File: config.mk
export PLATFORM = ihp-sg13g2
export DESIGN_NAME = rfid_cmd_dispatch
export DESIGN_NICKNAME = d
export VERILOG_FILES = /design/src/rtl/rfid_cmd_dispatch.sv
export SDC_FILE = /design/constraint.sdc
export NUM_CORES = 1
export LEC_CHECK = 0
export ABC_AREA = 0
export BUFFER_PORTS_ARGS = -buffer_cell sg13g2_buf_2
export CORE_UTILIZATION = 50
export DETAILED_ROUTE_END_ITERATION = 8
export PLACE_DENSITY = 0.8
export SYNTH_ARGS = -nofsm -noshare
export SYNTH_HDL_FRONTEND = slang
export SYNTH_SLANG_ARGS = --single-unit
File: constraint.sdc
create_clock -name clk -period 20.4 [get_ports clk]
set_input_delay 0 -clock clk [delete_from_list [all_inputs] [get_ports clk]]
set_output_delay 0 -clock clk [all_outputs]
set_load 0.005 [all_outputs]
File: src/rtl/rfid_cmd_dispatch.sv
// rfid_cmd_dispatch: one-deep queued command scheduler between frame parser and handlers.
// Define RFID_CMD_TIMEOUT_EN to build the handler timeout (code 0xE2).
module rfid_cmd_dispatch #(
   parameter int MAX_LEN     = 32,
   parameter int N_HND       = 4,
   parameter int TIMEOUT_CYC = 1000
) (
   input  logic                 clk,
   input  logic                 rst,
   input  logic                 pkt_ready,
   input  logic                 pkt_bad,
   input  logic [7:0]           pkt_type,
   input  logic [7:0]           pkt_len,
   input  logic [8*MAX_LEN-1:0] payload_bus,
   output logic [N_HND-1:0]     cmd_req,
   output logic [7:0]           cmd_len,
   output logic [8*MAX_LEN-1:0] cmd_payload,
   input  logic [N_HND-1:0]     hnd_done,
   input  logic [N_HND-1:0]     hnd_err,
   output logic                 rsp_valid,
   input  logic                 rsp_ready,
   output logic [7:0]           rsp_type,
   output logic [7:0]           rsp_code,
   output logic                 busy,
   output logic [7:0]           drop_cnt,
   output logic [7:0]           bad_cnt
);

   localparam int PW = 8*MAX_LEN;

   typedef enum logic [1:0] {
      IDLE,
      WAIT,
      RESP
   } state_t;

   state_t         state_q;
   logic [7:0]     act_type_q;
   logic           pend_vld_q;
   logic [7:0]     pend_type_q;
   logic [7:0]     pend_len_q;
   logic [PW-1:0]  pend_pay_q;

   logic [7:0]     act_type_d;
   logic [7:0]     act_len_d;
   logic [PW-1:0]  act_pay_d;
   logic [N_HND-1:0] act_oh_d;
   logic           take;
   logic           done_hit;
   logic           err_hit;
   logic           tmo_hit;

   function automatic logic [N_HND-1:0] sel_oh(input logic [7:0] t);
      sel_oh = '0;
      for (int i = 0; i < N_HND; i++)
         if (t == 8'(i + 1)) sel_oh[i] = 1'b1;
   endfunction

   // The pending slot always has priority over a newly arriving packet.
   always_comb begin
      take       = pend_vld_q | pkt_ready;
      act_type_d = pend_vld_q ? pend_type_q : pkt_type;
      act_len_d  = pend_vld_q ? pend_len_q : pkt_len;
      act_pay_d  = pend_vld_q ? pend_pay_q : payload_bus;
      act_oh_d   = sel_oh(act_type_d);
   end

   assign done_hit = |(hnd_done & cmd_req);
   assign err_hit  = |(hnd_err & cmd_req);
   assign busy     = (state_q != IDLE);

`ifdef RFID_CMD_TIMEOUT_EN
   logic [15:0] tmo_q;

   assign tmo_hit = (tmo_q == 16'(TIMEOUT_CYC - 1));

   always_ff @(posedge clk or posedge rst) begin
      if (rst)
         tmo_q <= '0;
      else if (state_q != WAIT)
         tmo_q <= '0;
      else
         tmo_q <= tmo_q + 16'd1;
   end
`else
   logic unused_tmo;

   assign tmo_hit    = 1'b0;
   assign unused_tmo = ^TIMEOUT_CYC;
`endif

   always_ff @(posedge clk or posedge rst) begin
      if (rst) begin
         state_q     <= IDLE;
         act_type_q  <= '0;
         pend_vld_q  <= 1'b0;
         pend_type_q <= '0;
         pend_len_q  <= '0;
         pend_pay_q  <= '0;
         cmd_req     <= '0;
         cmd_len     <= '0;
         cmd_payload <= '0;
         rsp_valid   <= 1'b0;
         rsp_type    <= '0;
         rsp_code    <= '0;
         drop_cnt    <= '0;
         bad_cnt     <= '0;
      end else begin
         if (pkt_bad && bad_cnt != 8'hFF)
            bad_cnt <= bad_cnt + 8'd1;

         unique case (state_q)
            IDLE: begin
               if (take) begin
                  act_type_q  <= act_type_d;
                  cmd_len     <= act_len_d;
                  cmd_payload <= act_pay_d;
                  pend_vld_q  <= pend_vld_q & pkt_ready;
                  if (pend_vld_q && pkt_ready) begin
                     pend_type_q <= pkt_type;
                     pend_len_q  <= pkt_len;
                     pend_pay_q  <= payload_bus;
                  end
                  if (act_oh_d != '0) begin
                     cmd_req <= act_oh_d;
                     state_q <= WAIT;
                  end else begin
                     rsp_valid <= 1'b1;
                     rsp_type  <= act_type_d | 8'h80;
                     rsp_code  <= 8'hE3;
                     state_q   <= RESP;
                  end
               end
            end
            WAIT: begin
               if (err_hit || done_hit || tmo_hit) begin
                  cmd_req   <= '0;
                  rsp_valid <= 1'b1;
                  rsp_type  <= act_type_q | 8'h80;
                  rsp_code  <= err_hit  ? 8'hE1 :
                               done_hit ? 8'h00 : 8'hE2;
                  state_q   <= RESP;
               end
            end
            RESP: begin
               if (rsp_ready) begin
                  rsp_valid <= 1'b0;
                  state_q   <= IDLE;
               end
            end
            default: state_q <= IDLE;
         endcase

         if (state_q != IDLE && pkt_ready) begin
            if (!pend_vld_q) begin
               pend_vld_q  <= 1'b1;
               pend_type_q <= pkt_type;
               pend_len_q  <= pkt_len;
               pend_pay_q  <= payload_bus;
            end else if (drop_cnt != 8'hFF) begin
               drop_cnt <= drop_cnt + 8'd1;
            end
         end
      end
   end

endmodule

-- After elaboration in Yosys (flattened, before gate mapping)
Cells that the tools add are included.
- bits in registers: 583
- bits of input ports: 285
- output and inout bits: 302
- logic and storage cells: 100
- add/sub/neg operators: 2
- equal/unequal tests: 13
- mux-type cells: 50
- bitwise operators: 4
- reduce and logical (&&, ||, !) cells: 17
- operators with widths (kind ; number):
    $mux W256 ; 6
    $mux W8 ; 20
    $pmux W8 S2 ; 2
    $add A8 B1 Y8 const B ; 2
    $eq A8 B2 Y1 const B ; 2
    $ne A8 B8 Y1 const B ; 2
    $mux W1 ; 12
    $mux W4 ; 3
    $ne A2 B2 Y1 const B ; 5
    $and A4 B4 Y4 ; 2
    $eq A8 B1 Y1 const B ; 1
    $eq A8 B3 Y1 const B ; 1
    $mux W2 ; 4
    $pmux W4 S2 ; 1
    $reduce_and A4 Y1 ; 2
    $reduce_or A4 Y1 ; 2
    $pmux W2 S3 ; 1
    $reduce_and A3 Y1 ; 2
    $reduce_and A5 Y1 ; 1
    $reduce_bool A2 Y1 ; 2
    $reduce_bool A4 Y1 ; 1
    $logic_and A1 B1 Y1 ; 3
    $pmux W1 S3 ; 1
    $reduce_bool A3 Y1 ; 1
    7 further kinds ; 7

-- Depth between registers and ports, before layout
Gate-level depths: netlist of the first run.
- depth in word-level cells: 7
- depth in mapped cells: 9

-- Least setup slack after synthesis of the first run
Ideal clock, no wire load.
- kind: register -> register
- start point: reg pend_vld_q
- end point: reg rsp_type[3]
- setup time: 0.118 ns
- data arrival time: 1.049 ns
- setup slack: 19.233 ns
- cell stages (with the launch flop): 9
- cells stage by stage: dfrbpq_1 > buf_16 > nor4_2 > a22oi_1 > buf_4 > nor3_2 > a21oi_2 > buf_8 > mux2_1
- longest elaborated chain between the ends: 6
- RTL lines (item ; line ; text):
    start, declared ; 39 ; logic pend_vld_q;
    start signal, assigned ; 118 ; pend_vld_q <= pend_vld_q & pkt_ready;
    $mux W8 ; 62 ; act_type_d = pend_vld_q ? pend_type_q : pkt_type;
    $eq A8 B1 Y1 (tied with other cells) ; 56 ; if (t == 8'(i + 1)) sel_oh[i] = 1'b1;
    $mux W1 ; 56 ;
    $reduce_bool A4 Y1 ; 124 ; if (act_oh_d != '0) begin
    $ne A2 B2 Y1 (no line) ; n/a ;
    $reduce_and A4 Y1 (no line) ; n/a ;
    end signal, assigned ; 129 ; rsp_type <= act_type_d | 8'h80;
    end signal, assigned ; 139 ; rsp_type <= act_type_q | 8'h80;
    end, declared ; 22 ; output logic [7:0] rsp_type,
Parallel ways exist; a longest one is shown, timed or not. The select of a mux whose other input is x is not followed.
A chain may end at the register's enable or synchronous reset.

-- Final worst setup path of the first run
- start point: reg state_q[1]
- end point: reg cmd_payload[165]
- longest elaborated chain between the ends: 2
- RTL lines (item ; line ; text):
    start, declared ; 37 ; state_t state_q;
    start signal, assigned ; 94 ; state_q <= IDLE;
    start signal, assigned ; 126 ; state_q <= WAIT;
    start signal, assigned ; 131 ; state_q <= RESP;
    $logic_not A2 Y1 ; 112 ; unique case (state_q)
    $reduce_and A2 Y1 (no line) ; n/a ;
    end signal, assigned ; 117 ; cmd_payload <= act_pay_d;
    end, declared ; 17 ; output logic [8*MAX_LEN-1:0] cmd_payload,
Every way passes these cells.

==> impl_metrics.toml, run 1 <==
[timing]
final.setup.tns_ns = 0
fin_crit_sh_pct = 13.9
tightest_slew_ns = 0.306
finClkSkew_ns = 0.0240
drv_fanout = 1
fin_crit_ns = 2.84
report.final.slew_viol_count = 0
hold_viol = 0
setup_viol = 0
max-slew-margin-rel_pct = 87.8
rsz0062_at_grt = "no"
fmax_mhz = 352

[die]
die_height_um = 339
coreArea_um2 = 91900
rows = 80
dieArea_um2 = 115000
design.portCount = 587
taps = 0
die_w_um = 339
start_util_pct = 50.4

[detailed_routing]
num_vias = 22000
post_drt_wl_per_cell_um = 35.7
ant_nets = 0
drt-pass1-iter-count = 5
avgViaCountPerCell = 6.56
drtIter0Drc = 1670
wl_mm = 120
drc = 0

[cells_and_area]
antennaDiodeCount = 0
layout.nets = 3640
nFillCells = 3768
final_common_cell = "buf_2"
syn_to_final_growth_pct = 31.1
drive_gt1_share_pct = 20.6
stdcell_area_um2 = 60800
final_cell_mix = "buf_2, dfrbpq_1, a21oi_1"

[status]
outcome = "finished, violations left"
violations = "fanout limit"

[critical_path]
cp-end-kind = "flip-flop"
cp.required_ns = 20.59
arrival_ns = 3.03
critPathLaunchType = "flip-flop"
r2r_slack_ns = 17.56
r2r-start = "state_q[1]"
worst-path-max-fanout = 8
r2r.worst_path.cells = 14
path_class = "flip-flop to flip-flop"
r2r_end = "cmd_payload[165]"

[cts]
clkTransAtPathRegs_ns = 0.02
clk_latency_ns = 0.34
postCtsSetupRepairBufs = 0
cts-root-buf = "buf_16"
cts.sinks = 578
cts_tree = "built"
h-tree-depth = 4
cts_buffer_depth = 3
numCtsBuffers = 90
cts-resized-gates = 0

[pwr]
p_total_uw = 5080
vdd_drop_max_mv = 0.788
total_leakage_power_uw = 2.57
powerDensity_nw_per_um2 = 83.7

[global_routing]
track_usage_pct = 13.2
antenna_found_initial = 0
grt_pass1_wl_mm = 178
grt_max_degree = 17
grt_pass1_vias = 22300
overflow = 0

[yosys]
ys_types = 34
syn_inst = 2251
avgSynthCellArea_um2 = 20.6
synth-seq-cells = 578
ys_seq_area_share_pct = 61.1
syn_area_um2 = 46300
ys_warn_count = 1

[placement]
post-dp-hpwl_mm = 81.3
port-buffer-count = 583
placed_cell_area_um2 = 51700
place.gp.congestion = 0.614

[worst_hold_path]
min-delay-start = "hnd_done[1]"
holdPathEnd = "rsp_code[1]"
whs_path_depth = 6
hold_path_class = "primary input to flip-flop"

[flow_run]
drv_cap = 0
-- metrics by stage --
step,setup WS [ns],util [%],instances,hold WS (ns)
6_report,17.56,66.1,3361,0.105
5_1_grt,17.30,66.1,3361,0.00520
4_1_cts,17.76,66.1,3361,0.0446
3_5_place_dp,17.77,56.3,2982,0.204
3_3_place_gp,17.93,56.3,2982,0.201
2_1_floorplan,10.49,-,2253,0.120
-- power breakdown --
part	internal, µW	switching [µW]	total, µW
combinational	720	752	1470
clock	697	348	1050
sequential	2330	236	2560
total	3740	1340	5080
-- flip-flops by register name, indices dropped and copies added (netlist names) --
| name | count |
|---|---|
| pend_pay_q | 256 |
| pend_vld_q | 1 |
| pend_type_q | 8 |
| drop_cnt | 8 |
| rsp_valid | 1 |
| pend_len_q | 8 |
| cmd_len | 8 |
| rsp_code | 3 |
| act_type_q | 7 |
| cmd_req | 4 |
| bad_cnt | 8 |
| cmd_payload | 256 |
| state_q | 2 |
| rsp_type | 8 |
-- cells by family (layout without fill, tap and decap cells) --
logic type | after synthesis | count (layout) | synth area share (%)
simple gates | 611 | 611 | 10.9
flops | 578 | 578 | 61.1
compound gates | 572 | 572 | 11.3
mux | 289 | 289 | 11.3
buf+inv | 188 | 1296 | 5.00
xor+xnor | 12 | 12 | 0.376
other cells | 1 | 3 | 0.0157
-- layer usage --
metal   up-vias  track usage, %  wire length [µm]  share of wire, %
Metal1    10400               -                 -                 -
Metal5        -               0                74             0.062
Metal4       16            1.20              7620               6.4
Metal3      978            19.7             50400                42
Metal2    10700            33.6             61700                52
-- cells in the mapped netlist --
master | n | share of area (%)
nand2b_1 | 3 | 0.059
buf_1 | 68 | 1.1
inv_1 | 14 | 0.16
nand4_1 | 1 | 0.023
or2_1 | 4 | 0.078
nor3_2 | 1 | 0.035
nand3_1 | 7 | 0.14
mux2_1 | 289 | 11
o21ai_1 | 16 | 0.31
dfrbpq_1 | 578 | 61
tielo | 1 | 0.016
nor2_2 | 1 | 0.023
nor3_1 | 10 | 0.20
a22oi_1 | 6 | 0.14
buf_2 | 19 | 0.37
xor2_1 | 5 | 0.16
buf_4 | 53 | 1.7
nor2b_2 | 1 | 0.027
and2_1 | 268 | 5.2
and4_1 | 2 | 0.063
or3_1 | 3 | 0.082
a21oi_1 | 542 | 11
nand2_1 | 21 | 0.33
nor4_2 | 1 | 0.047
nor2b_1 | 5 | 0.098
buf_8 | 32 | 1.6
nand2_2 | 1 | 0.023
inv_2 | 1 | 0.016
a21oi_2 | 4 | 0.13
nor2_1 | 280 | 4.4
buf_16 | 1 | 0.098
a21o_1 | 4 | 0.11
nor4_1 | 2 | 0.047
xnor2_1 | 7 | 0.22
-- how the worst max path moves through the flow --
stage,slack (ns),from,cells past startpoint,endpoint
4_1_cts,17.76,state_q[1],15,cmd_payload[169]
5_1_grt,17.30,state_q[1],15,cmd_payload[169]
2_1_floorplan,10.49,rst,1,act_type_q[0]
3_3_place_gp,17.93,state_q[1],15,cmd_payload[164]
6_report,17.56,state_q[1],14,cmd_payload[165]
3_5_place_dp,17.77,state_q[1],15,cmd_payload[164]
-- area by class of cell --
class	instances	area, µm²	area share, %
flip-flops and latches	578	28300	46.6
multi-input cells	1484	15700	25.8
repair buffers	1183	12200	20.1
clock buffers	98	4450	7.32
inverters	15	83.5	0.137
tie cells	3	21.8	0.0358
-- what timing repair did --
| item | in CTS | in global routing |
|---|---|---|
| hold buffers | 281 | 0 |
| hold endpoints to repair | 555 | 0 |
| setup endpoints to repair | 0 | 0 |
-- critical path, stage by stage (launching register included) --
cell	delay [ns]
dfrbpq_1	0.22
nor2_2	0.17
inv_2	0.08
a21oi_2	0.09
buf_1	0.21
buf_1	0.20
buf_1	0.17
buf_1	0.24
buf_1	0.19
buf_1	0.21
buf_1	0.22
buf_1	0.19
buf_1	0.19
buf_1	0.18
a21oi_1	0.12
(Power assumes the default switching activity.)
==> inputs of run 2 (changes only) <==
==> constraint.sdc (replaced) <==
create_clock -name clk -period 2.85 [get_ports clk]
set_input_delay 0 -clock clk [delete_from_list [all_inputs] [get_ports clk]]
set_output_delay 0 -clock clk [all_outputs]
set_load 0.005 [all_outputs]
==> run 2 against run 1 <==
Effect of this change:
- final cell count rose by 0.21%
- clock skew fell by 0.011 ns
- sequential power increased to 7.1 times the previous value
- the run still ends with fanout limit unresolved
- critical path type unchanged
==> impl_metrics.toml, run 2 (same netlist as run 1, synthesis figures left out) <==
[timing]
fin_crit_sh_pct = 71.3
drv_fanout = 1
setup_viol = 0
max-slew-margin-rel_pct = 86.7
final.setup.tns_ns = 0
finClkSkew_ns = 0.0133
tightest_slew_ns = 0.334
hold_viol = 0
report.final.slew_viol_count = 0
fin_crit_ns = 2.03
rsz0062_at_grt = "no"
fmax_mhz = 492

[global_routing]
track_usage_pct = 13.4
overflow = 0
grt_pass1_vias = 22900
grt_pass1_wl_mm = 180
antenna_found_initial = 0
grt_max_degree = 17

[cells_and_area]
final_common_cell = "buf_2"
layout.nets = 3647
final_cell_mix = "buf_2, dfrbpq_1, a21oi_1"
nFillCells = 3768
largestRegisters = "cmd_payload x256, pend_pay_q x256"
fin_util_pct = 66.2
drive_gt1_share_pct = 20.8
syn_to_final_growth_pct = 31.3
antennaDiodeCount = 0

[pwr]
vdd_drop_max_mv = 13.7
powerDensity_nw_per_um2 = 599
total_leakage_power_uw = 2.56
p_total_uw = 36500

[critical_path]
cp.depth = 10
cp_common_cell = "buf_1"
cp-end-kind = "flip-flop"
max_stage_delay_ns = 0.26
cp.required_ns = 3.06
critPathBufInv = 7
critPathLaunchType = "flip-flop"
cp_slowest_cell = "dfrbpq_1"
crit_chain = "buf_1, buf_1, buf_1, buf_1, buf_1, buf_1, buf_1, and2_1, a21oi_1, a21oi_1"
critPathTopFamily = "buffers and inverters"
worst-path-max-fanout = 8
r2r.worst_path.cells = 10
arrival_ns = 2.24
path_class = "flip-flop to flip-flop"

[detailed_routing]
drtIter0Drc = 1608
route.metal3.wl_mm = 51.1
wl_mm = 122
post_drt_wl_per_cell_um = 36.2
num_vias = 22300
drt-pass1-iter-count = 7
wl_metal4_mm = 8.16
avgViaCountPerCell = 6.62
ant_nets = 0
drc = 0
wl_metal2_mm = 62.7

[die]
die_height_um = 339
taps = 0
start_util_pct = 50.4
rows = 80
dieArea_um2 = 115000
die_w_um = 339
design.portCount = 587
coreArea_um2 = 91900

[cts]
cts_tree = "built"
clk_latency_ns = 0.34
postCtsSetupRepairBufs = 0
clkTransAtPathRegs_ns = 0.03
cts.sinks = 578
cts_buffer_depth = 3
cts-root-buf = "buf_16"
h-tree-depth = 4
numCtsBuffers = 90

[status]
violations = "fanout limit"
outcome = "finished, violations left"

[worst_hold_path]
whs_path_depth = 4
hold_path_class = "primary input to flip-flop"

[placement]
port-buffer-count = 583
post-dp-hpwl_mm = 82.2
place.gp.congestion = 0.618

[flow_run]
drv_cap = 0
run 2: metrics by stage:
step,instances,hold slack (ns),worst slack [ns],cell area [µm²]
2_1_floorplan,2253,0.120,0.170,46400
3_3_place_gp,2990,0.203,0.994,51800
3_5_place_dp,2990,0.205,0.909,51800
4_1_cts,3368,0.00845,0.914,60800
5_1_grt,3368,0.0316,0.598,60800
6_report,3368,0.0854,0.819,60800
run 2: path summary, 6_finish.rpt:
check | endpoint | from | slack, ns
worst min-delay path | rsp_code[0] | hnd_err[0] | 0.09
worst min register to register | drop_cnt[4] | drop_cnt[4] | 0.29
max in group asynchronous | pend_pay_q[157] | rst | 1.85
worst max-delay path | cmd_payload[166] | pend_vld_q | 0.82
worst max register to register | cmd_payload[166] | pend_vld_q | 0.82
min in group asynchronous | cmd_payload[130] | rst | 0.10
run 2: timing repair:
action / CTS / global route
endpoints found under the hold margin: 554 / 0
gates resized for setup: 0 / 0
hold buffers: 280 / 0
run 2: report_power, final:
group	switching, µW	internal [µW]
Clock	2530	4990
Sequential	1670	16700
Combinational	5440	5170
Total	9650	26800
run 2: cell type report:
class	count	area (µm²)	share of cell area, %
Clock buffer	98	4450	7.31
Inverter	15	88.9	0.146
Multi-Input combinational cell	1484	15700	25.8
Sequential cell	578	28300	46.5
Tie cell	3	21.8	0.0358
Timing Repair Buffer	1190	12300	20.2
run 2: routing by layer:
| layer | part of all wire (%) | track usage, % |
|---|---|---|
| Metal2 | 51 | 33.8 |
| Metal3 | 42 | 19.9 |
| Metal4 | 6.7 | 1.67 |
| Metal5 | 0.11 | 0 |
run 2: worst reg2reg max path, stage delays in order, from the launching register on:
cell and delay (ns):
dfrbpq_1 0.26, buf_1 0.24, buf_1 0.24, buf_1 0.16
buf_1 0.15, buf_1 0.16, buf_1 0.18, buf_1 0.19
and2_1 0.14, a21oi_1 0.06, a21oi_1 0.11
==> inputs of run 3 (changes only) <==
--- a/config.mk
+++ b/config.mk
@@ -7,9 +7,9 @@
 export LEC_CHECK = 0
 export ABC_AREA = 0
 export BUFFER_PORTS_ARGS = -buffer_cell sg13g2_buf_2
-export CORE_UTILIZATION = 50
+export CORE_UTILIZATION = 49
 export DETAILED_ROUTE_END_ITERATION = 8
-export PLACE_DENSITY = 0.8
+export PLACE_DENSITY = 0.82
 export SYNTH_ARGS = -nofsm -noshare
 export SYNTH_HDL_FRONTEND = slang
 export SYNTH_SLANG_ARGS = --single-unit
==> constraint.sdc (replaced) <==
create_clock -name clk -period 1.8 [get_ports clk]
set_input_delay 0 -clock clk [delete_from_list [all_inputs] [get_ports clk]]
set_output_delay 0 -clock clk [all_outputs]
set_load 0.005 [all_outputs]
==> run 3 against run 2 <==
Effect of this change:
- the flow still finishes with violations (fanout limit)
- critical path depth decreased by 2
- via count is 3.7% higher
- final cell count up 1.4%
- register-to-register slack worse by 0.72 ns
- setup slack got worse by 0.72 ns
- maximum frequency up 19%
- sequential cell count stayed put
- count of clock-buffer cells in the layout is the same
- critical path type unchanged
- critical endpoint is now cmd_payload[129]
- highest routed layer unchanged
==> impl_metrics.toml, run 3 (same netlist as run 1, synthesis figures left out) <==
[cells_and_area]
largestRegisters = "cmd_payload x256, pend_pay_q x256"
stdcell_area_um2 = 61500
layout.nets = 3695
final_cell_mix = "buf_2, dfrbpq_1, a21oi_1"
drive_gt1_share_pct = 22.0
layout.cells.non_filler = 3416
final_common_cell = "buf_2"
syn_to_final_growth_pct = 32.6
antennaDiodeCount = 0

[global_routing]
antenna_found_initial = 0
track_usage_pct = 14.2
overflow = 0
grt_max_degree = 17
grt_pass1_vias = 23000
grt_pass1_wl_mm = 190

[detailed_routing]
routed.top_layer = "Metal5"
drc = 0
route.metal3.wl_mm = 51.8
drtIter0Drc = 2187
num_vias = 23100
wl_metal4_mm = 12.7
wl_metal2_mm = 66.6
post_drt_wl_per_cell_um = 38.4
ant_nets = 0
avgViaCountPerCell = 6.77
drt-pass1-iter-count = 5
wl_mm = 131

[placement]
place.gp.congestion = 0.599
post-dp-hpwl_mm = 84.7
placed_cell_area_um2 = 52400
dp.cells = 3034
port-buffer-count = 583

[cts]
cts_tree = "built"
cts_buffer_depth = 3
clkTransAtPathRegs_ns = 0.02
clk_latency_ns = 0.34
numCtsBuffers = 90
h-tree-depth = 4
cts.sinks = 578
cts-root-buf = "buf_16"

[timing]
max-slew-margin-rel_pct = 86.8
report.final.slew_viol_count = 0
drv_fanout = 1
fin_crit_ns = 1.71
whs_ns = 0.0815
setup_viol = 0
hold_viol = 0
fmax_mhz = 586
rsz0062_at_grt = "no"
final.setup.tns_ns = 0
fin_crit_sh_pct = 94.7
tightest_slew_ns = 0.331
finClkSkew_ns = 0.0148

[worst_hold_path]
hold_path_class = "primary input to asynchronous set/reset pin"

[pwr]
intPower_uw = 42900
vdd_drop_max_mv = 11.7
p_seq_share_pct = 49.5
powerDensity_nw_per_um2 = 957
total_leakage_power_uw = 2.60
power_frac_clock_pct = 20.4
switching_share_pct = 27.1
switching_power_uw = 16000
combinationalPowerShare_pct = 30.1

[die]
start_util_pct = 49.9
rows = 80
design.portCount = 587
coreArea_um2 = 92900
dieArea_um2 = 117000
taps = 0
die_w_um = 343
die_height_um = 343

[flow_run]
drv_cap = 0

[status]
outcome = "finished, violations left"
violations = "fanout limit"

[critical_path]
max_stage_delay_ns = 0.28
cp-end-kind = "flip-flop"
path_class = "flip-flop to flip-flop"
critPathBufInv = 5
arrival_ns = 1.89
cp.required_ns = 1.99
cp_slowest_cell = "dfrbpq_1"
critPathTopFamily = "buffers and inverters"
cp_common_cell = "buf_1"
critPathLaunchType = "flip-flop"
crit_chain = "buf_2, buf_1, buf_1, buf_1, buf_1, and2_1, a21oi_1, a21oi_1"
worst-path-max-fanout = 8
## run 3: cell types whose count changed in the layout (fill, tap and decap cells not counted), sizes merged
cell	previous run	this run
buf	1008	1055
dlygate4sd3	280	281
## run 3: final cells by class
class | count | area (µm²)
Clock buffer | 98 | 4450
Inverter | 15 | 96.2
Tie cell | 3 | 21.8
Multi-Input combinational cell | 1484 | 15700
Sequential cell | 578 | 28300
Timing Repair Buffer | 1238 | 12900
Fill cell | 3809 | 31400
## run 3: per-stage QoR
| stage | setup slack (ns) | util, % | power (µW) |
|---|---|---|---|
| after floorplan | 0.328 | - | 39100 |
| after global placement | 0.314 | 56.4 | 44100 |
| after detailed placement | 0.214 | 56.4 | 45000 |
| after CTS | 0.134 | 66.2 | 57500 |
| after global routing | 0.000625 | 66.2 | 61100 |
| final | 0.0947 | 66.2 | 58900 |
## run 3: tightest hold or removal path: cells and delay by family
family,cells,cell delay [ns]
buffers and inverters,3,0.29
## run 3: routing by layer
| layer | vias up | track usage, % |
|---|---|---|
| Metal2 | 11200 | 36.4 |
| Metal4 | 14 | 2.42 |
| Metal5 | - | 0 |
| Metal3 | 1434 | 19.7 |
| Metal1 | 10500 | - |
## run 3: worst paths after layout
path	start	endpoint	slack (ns)	cells past startpoint
worst max-delay path	pend_vld_q	cmd_payload[129]	0.09	8
worst min-delay path	rst	pend_pay_q[139]	0.08	3
worst max register to register	pend_vld_q	cmd_payload[129]	0.09	8
worst min register to register	pend_type_q[4]	pend_type_q[4]	0.30	2
max in group asynchronous	rst	cmd_payload[39]	0.96	6
min in group clk	hnd_done[3]	rsp_code[1]	0.13	6
## run 3: power by group through the flow
stage	logic, µW	clock network [µW]	registers, µW
finish	17700	12000	29100
global route	19200	12500	29500
CTS	16800	11800	28800
detailed placement	16200	0	28800
global placement	15500	0	28600
floorplan	11000	0	28100
## run 3: repair_timing
item | CTS | global route
setup buffers | 0 | 3
hold buffers | 281 | 0
gates resized for setup | 0 | 2
setup endpoints to repair | 0 | 9
hold endpoints to repair | 550 | 0
